`config.mk`:
```
export PLATFORM = asap7
export DESIGN_NAME = reg_file_sb_flat
export DESIGN_NICKNAME = d
export VERILOG_FILES = /design/src/rtl/reg_file_sb_pkg.sv /design/src/rtl/reg_file_sb_if.sv /design/src/rtl/reg_file_sb_read_port.sv /design/src/rtl/reg_file_sb.sv /design/src/flat_wrapper.sv
export SDC_FILE = /design/constraint.sdc
export NUM_CORES = 2
export LEC_CHECK = 0
export ABC_AREA = 1
export BUFFER_PORTS_ARGS = -buffer_cell BUFx2_ASAP7_75t_R
export CAP_MARGIN = 20
export CORE_AREA = 1 1 32.3 55.9
export CORNER = TC
export CTS_CLUSTER_SIZE = 40
export DETAILED_ROUTE_END_ITERATION = 6
export DIE_AREA = 0 0 33.3 56.9
export PLACE_DENSITY = 0.9
export SETUP_SLACK_MARGIN = 20.0
export SLEW_MARGIN = 20
export SYNTH_ARGS = -nofsm -noshare
export SYNTH_HDL_FRONTEND = slang
export SYNTH_SLANG_ARGS = --single-unit
```
`constraint.sdc`:
```
# times in ps, capacitances in fF
create_clock -name clk -period 5750 [get_ports clk]
set_input_delay 862.5 -clock clk [delete_from_list [all_inputs] [get_ports clk]]
set_output_delay 862.5 -clock clk [all_outputs]
set_load 1 [all_outputs]
```
`src/rtl/reg_file_sb_pkg.sv`:
```
// Shared register-file constants and the architectural register address type,
// so decode, hazard and writeback units agree on sizing.
package rf_pkg;

    localparam int RF_XLEN  = 32;
    localparam int RF_NREGS = 32;
    localparam int RF_NRD   = 2;
    localparam int RF_AW    = $clog2(RF_NREGS);

    typedef logic [RF_AW-1:0] rf_addr_t;

endpackage : rf_pkg

```
`src/rtl/reg_file_sb_if.sv`:
```
// Decode/writeback-side bundle of the scoreboarded register file: read ports,
// writeback write port, issue port and flush.
interface reg_file_sb_if
    import rf_pkg::*;
#(
    parameter int XLEN  = RF_XLEN,
    parameter int NREGS = RF_NREGS,
    parameter int NRD   = RF_NRD,
    parameter int AW    = $clog2(NREGS)
);

    logic                wr_en;
    logic [AW-1:0]       wr_addr;
    logic [XLEN-1:0]     wr_data;

    logic [NRD*AW-1:0]   rd_addr;
    logic [NRD*XLEN-1:0] rd_data;
    logic [NRD-1:0]      rd_busy;

    logic                iss_en;
    logic [AW-1:0]       iss_addr;
    logic                flush;

    // Pipeline side: drives addresses, writes and issues; consumes read results.
    modport master (
        output wr_en, wr_addr, wr_data,
        output rd_addr,
        output iss_en, iss_addr, flush,
        input  rd_data, rd_busy
    );

    // Register file side.
    modport slave (
        input  wr_en, wr_addr, wr_data,
        input  rd_addr,
        input  iss_en, iss_addr, flush,
        output rd_data, rd_busy
    );

endinterface : reg_file_sb_if

```
`src/rtl/reg_file_sb_read_port.sv`:
```
// One combinational read port: register-0 forcing, same-cycle write bypass and
// busy masking for the value being written back right now.
module rf_read_port
    import rf_pkg::*;
#(
    parameter int XLEN = RF_XLEN,
    parameter int AW   = RF_AW
) (
    input  logic            rst,
    input  logic [AW-1:0]   rd_addr,
    input  logic            wr_en,
    input  logic [AW-1:0]   wr_addr,
    input  logic [XLEN-1:0] wr_data,
    input  logic [XLEN-1:0] stored_data,
    input  logic            stored_busy,
    output logic [XLEN-1:0] rd_data,
    output logic            rd_busy
);

    logic addr_zero;
    logic bypass;

    assign addr_zero = (rd_addr == '0);
    // Gated by reset so a write presented during reset never leaks out.
    assign bypass    = ~rst & wr_en & (wr_addr == rd_addr);

    // NOTE: combinational outputs get a default first so no path infers a latch.
    always_comb begin
        rd_data = stored_data;
        rd_busy = stored_busy & ~bypass;
        if (addr_zero) begin
            rd_data = '0;
            rd_busy = 1'b0;
        end else if (bypass) begin
            rd_data = wr_data;
        end
    end

endmodule : rf_read_port

```
`src/rtl/reg_file_sb.sv`:
```
// Parametrised register file with NRD bypassed read ports, hardwired-zero r0 and
// a per-register busy scoreboard set at issue and cleared at writeback or flush.
module reg_file_sb
    import rf_pkg::*;
#(
    parameter int XLEN  = RF_XLEN,
    parameter int NREGS = RF_NREGS,
    parameter int NRD   = RF_NRD,
    parameter int AW    = $clog2(NREGS)
) (
    input  logic         clk,
    input  logic         rst,
    reg_file_sb_if.slave bus
);

    logic [XLEN-1:0]          regs [NREGS];
    logic [NREGS-1:0]         busy;
    logic [NREGS-1:0]         busy_next;
    logic [NRD-1:0][XLEN-1:0] port_data;
    logic [NRD-1:0]           port_busy;

    // NOTE: the array is reset because software may read any register before
    // writing it and must observe zero.
    always_ff @(posedge clk or posedge rst) begin
        if (rst) begin
            for (int r = 0; r < NREGS; r++) begin
                regs[r] <= '0;
            end
        end else if (bus.wr_en && bus.wr_addr != '0) begin
            regs[bus.wr_addr] <= bus.wr_data;
        end
    end

    // Issue is applied after writeback so a same-cycle re-issue stays busy.
    always_comb begin
        busy_next = busy;
        if (bus.flush) begin
            busy_next = '0;
        end else begin
            if (bus.wr_en) begin
                busy_next[bus.wr_addr] = 1'b0;
            end
            if (bus.iss_en && bus.iss_addr != '0) begin
                busy_next[bus.iss_addr] = 1'b1;
            end
        end
    end

    always_ff @(posedge clk or posedge rst) begin
        if (rst) begin
            busy <= '0;
        end else begin
            busy <= busy_next;
        end
    end

    for (genvar i = 0; i < NRD; i++) begin : g_rd
        logic [AW-1:0] addr;

        assign addr = bus.rd_addr[i*AW +: AW];

        rf_read_port #(
            .XLEN (XLEN),
            .AW   (AW)
        ) u_port (
            .rst         (rst),
            .rd_addr     (addr),
            .wr_en       (bus.wr_en),
            .wr_addr     (bus.wr_addr),
            .wr_data     (bus.wr_data),
            .stored_data (regs[addr]),
            .stored_busy (busy[addr]),
            .rd_data     (port_data[i]),
            .rd_busy     (port_busy[i])
        );
    end

    assign bus.rd_data = port_data;
    assign bus.rd_busy = port_busy;

endmodule : reg_file_sb
```
`src/flat_wrapper.sv`:
```
// flat-port wrapper written by rule: the top's interface ports become plain ports
module reg_file_sb_flat import rf_pkg::*;
#(
    parameter int XLEN  = RF_XLEN,
    parameter int NREGS = RF_NREGS,
    parameter int NRD   = RF_NRD,
    parameter int AW    = $clog2(NREGS)
)
  (clk, rst, bus_wr_en, bus_wr_addr, bus_wr_data, bus_rd_addr, bus_iss_en, bus_iss_addr, bus_flush, bus_rd_data, bus_rd_busy);
  reg_file_sb_if #(.XLEN(XLEN), .NREGS(NREGS), .NRD(NRD), .AW(AW)) bus_i ();
  input  logic clk;
  input  logic rst;
  input wire logic [$bits(bus_i.wr_en)-1:0] bus_wr_en;
  input wire logic [$bits(bus_i.wr_addr)-1:0] bus_wr_addr;
  input wire logic [$bits(bus_i.wr_data)-1:0] bus_wr_data;
  input wire logic [$bits(bus_i.rd_addr)-1:0] bus_rd_addr;
  input wire logic [$bits(bus_i.iss_en)-1:0] bus_iss_en;
  input wire logic [$bits(bus_i.iss_addr)-1:0] bus_iss_addr;
  input wire logic [$bits(bus_i.flush)-1:0] bus_flush;
  output wire logic [$bits(bus_i.rd_data)-1:0] bus_rd_data;
  output wire logic [$bits(bus_i.rd_busy)-1:0] bus_rd_busy;
  assign bus_i.wr_en = bus_wr_en;
  assign bus_i.wr_addr = bus_wr_addr;
  assign bus_i.wr_data = bus_wr_data;
  assign bus_i.rd_addr = bus_rd_addr;
  assign bus_i.iss_en = bus_iss_en;
  assign bus_i.iss_addr = bus_iss_addr;
  assign bus_i.flush = bus_flush;
  assign bus_rd_data = bus_i.rd_data;
  assign bus_rd_busy = bus_i.rd_busy;
  reg_file_sb #(.XLEN(XLEN), .NREGS(NREGS), .NRD(NRD), .AW(AW)) u_core (.clk(clk), .rst(rst), .bus(bus_i));
endmodule
```
==> flow_summary.json <==
{
  "status": "finished clean",
  "wl_m2_um": 6450,
  "numCtsBuffers": 49,
  "comb_power_share_pct": 29.5,
  "clkSinkCount": 1024,
  "grt_usage_pct": 18.8,
  "fmax_mhz": 417,
  "setup_ws_ps": 3352,
  "drc": 0,
  "setup_viol": 0,
  "power.total_w": 0.000635,
  "ys.flop_type": "DFFASRHQNx1",
  "power_frac_seq_pct": 42.6,
  "hp-class": "reg2reg",
  "rsz0062_at_grt": "no",
  "drtIter0Drc": 1973,
  "clock_latency_ps": 93,
  "p_switching_w": 0.000218,
  "grt.overflow.total": 0,
  "synthTopCellsByArea": "DFFASRHQNx1 (38%), AO21x1 (12%), AOI21x1 (9.9%)",
  "start_util_pct": 59.6,
  "skew_ps": 0,
  "hold_ws_ps": 65.7,
  "yosysUniqueCellTypes": 40,
  "ctsHoldBuffers": 0,
  "sw_frac_of_total_pct": 34.3,
  "end_kind": "output port",
  "cts-root-buf": "BUFx16f",
  "post-route-period-util_pct": 41.7,
  "place_ws_ps": 3449,
  "cts_setup_buffers": 0,
  "crit_family": "buffers and inverters",
  "critPathBufInv": 6,
  "syn_avg_cell_area_um2": 0.133,
  "cts_tree": "done",
  "io_buffers": 122,
  "route.m4.wl_um": 6310,
  "cts_htree_levels": 2,
  "hpwl_um": 17600,
  "yosysTopAreaCellShare_pct": 38.0,
  "layout.nets": 8332,
  "yosysMostFrequentCell": "AO21x1",
  "worst_path_most_repeated_cell": "AOI21x1",
  "hold_viol_final": 0,
  "core_um2": 1710,
  "clockBufferDepth": 3,
  "slew_headroom_pct": 6.31,
  "drive_gt1_share_pct": 13.5,
  "worstMarginPinSlew_ps": 300,
  "yosys_warnings": 1,
  "synth_async_sr_flop_share_pct": 100,
  "synth_commonest_cells": "AO21x1 (1,370), DFFASRHQNx1 (1,024), NAND2x1 (895), AOI21x1 (868), OA21x2 (644)",
  "final_cell_count_no_fill": 8822,
  "slowest_delay_ps": 103,
  "grt_pass1_vias": 72100,
  "drv_slew": 0,
  "power_density_nw_per_um2": 593,
  "m3_length_um": 15700,
  "yosysSeqAreaShare_pct": 38.0,
  "ios": 123,
  "area_delta_synth_final_pct": 4.87,
  "critPathArrivalTime_ps": 1535,
  "vias_per_cell": 9.07,
  "rows": 203,
  "synth_seq_cells": 1024,
  "dp_cells": 8714,
  "grt_max_degree": 158,
  "min_period_ps": 2398,
  "antenna_cells": 0,
  "ctsResizeCount": 0,
  "path_class": "in2out",
  "path_cells": "BUFx6f, BUFx3, NOR2x2, BUFx6f, BUFx16f, BUFx24, NAND2x1, OAI21x1, AOI21x1, AOI21x1, AOI21x1, AOI21x1, BUFx2",
  "start_kind": "input pin",
  "ant_nets": 0,
  "dieArea_um2": 1890,
  "firstDrtPassIters": 6,
  "routabilityCongestion": 0.616,
  "worstPathMaxFanout": 56,
  "leakagePower_nw": 707,
  "power_frac_clock_pct": 27.9,
  "max_cap_violations": 0,
  "drt-total-wl_um": 30400,
  "route.vias.total": 80000,
  "syn-cell-area_um2": 1020,
  "die_w_um": 33.3,
  "vdd_drop_max_uv": 488,
  "grt_first_pass_wirelength_um": 43800,
  "setup_tns_ps": 0,
  "slowest_stage": "NOR2x2",
  "syn_inst": 7687,
  "wl_per_cell_um": 3.45,
  "required_ps": 4888,
  "internal_power_w": 0.000417,
  "die_y_um": 56.9,
  "yosysTopAreaCell": "DFFASRHQNx1",
  "path_clk_slew_ps": 18
}
placed cells by master, fill, tap and decap left out, types with 143 or more instances in the layout:
cell	count
NAND2x1	895
OA21x2	644
INVx1	511
TIEHIx1	1024
AO21x1	1370
DFFASRHQNx1	1024
AND3x1	143
AOI21x1	868
OAI21x1	441
NOR2x1	619
area by class of cell:
| cell class | count | area (µm²) |
|---|---|---|
| clock buffers | 73 | 25.5 |
| multi-input cells | 5372 | 540 |
| well taps | 508 | 14.8 |
| fillers | 7676 | 642 |
| inverters | 526 | 24.4 |
| tie cells | 1024 | 44.8 |
| flip-flops and latches | 1024 | 388 |
| clock inverters | 17 | 2.27 |
| repair buffers | 278 | 31.1 |
metrics by stage:
step / instance area (µm²) / util, %
2_1_floorplan: 1070 / -
3_3_place_gp: 1040 / 60.4
4_1_cts: 1060 / 62.1
3_5_place_dp: 1040 / 60.5
5_1_grt: 1070 / 62.5
6_report: 1070 / 62.5
power groups by stage:
stage               clock network (W)  registers, W  logic (W)
floorplan                           0      0.000280   0.000163
global placement                    0      0.000273   0.000178
detailed placement                  0      0.000274   0.000181
CTS                          0.000175      0.000270   0.000183
global route                 0.000181      0.000272   0.000194
finish                       0.000177      0.000271   0.000188
sequential cells by signal, summed over array words and instances (netlist names):
register	cells
u_core.busy	32
u_core.regs	992
layer usage:
layer	GRT usage [%]	share of wire, %
M2	37.0	21
M3	41.4	52
M4	6.25	21
M5	6.93	6.0
M6	0.163	0.18
M7	0.395	0.22
path summary, 6_finish.rpt:
kind | from | end | slack [ps] | depth (start not counted)
worst max register to register | u_core.busy[2] | u_core.busy[2] | 5598 | 3
worst min-delay path | u_core.busy[0] | u_core.busy[0] | 66 | 1
worst min register to register | u_core.busy[0] | u_core.busy[0] | 66 | 1
worst max-delay path | bus_rd_addr[1] | bus_rd_data[5] | 3352 | 13
min in group asynchronous | rst | u_core.regs[536] | 778 | 2
max in group asynchronous | rst | u_core.regs[587] | 4546 | 5
cells by family after synthesis:
logic type             share of synthesized area, %
buffers and inverters                          9.11
other                                       0.00428
AND/OR/NAND/NOR                                15.7
flip-flops                                     38.0
XOR/XNOR                                      0.157
AO/OA/AOI/OAI                                  37.0
No activity file was read; power rests on OpenSTA's default activity.
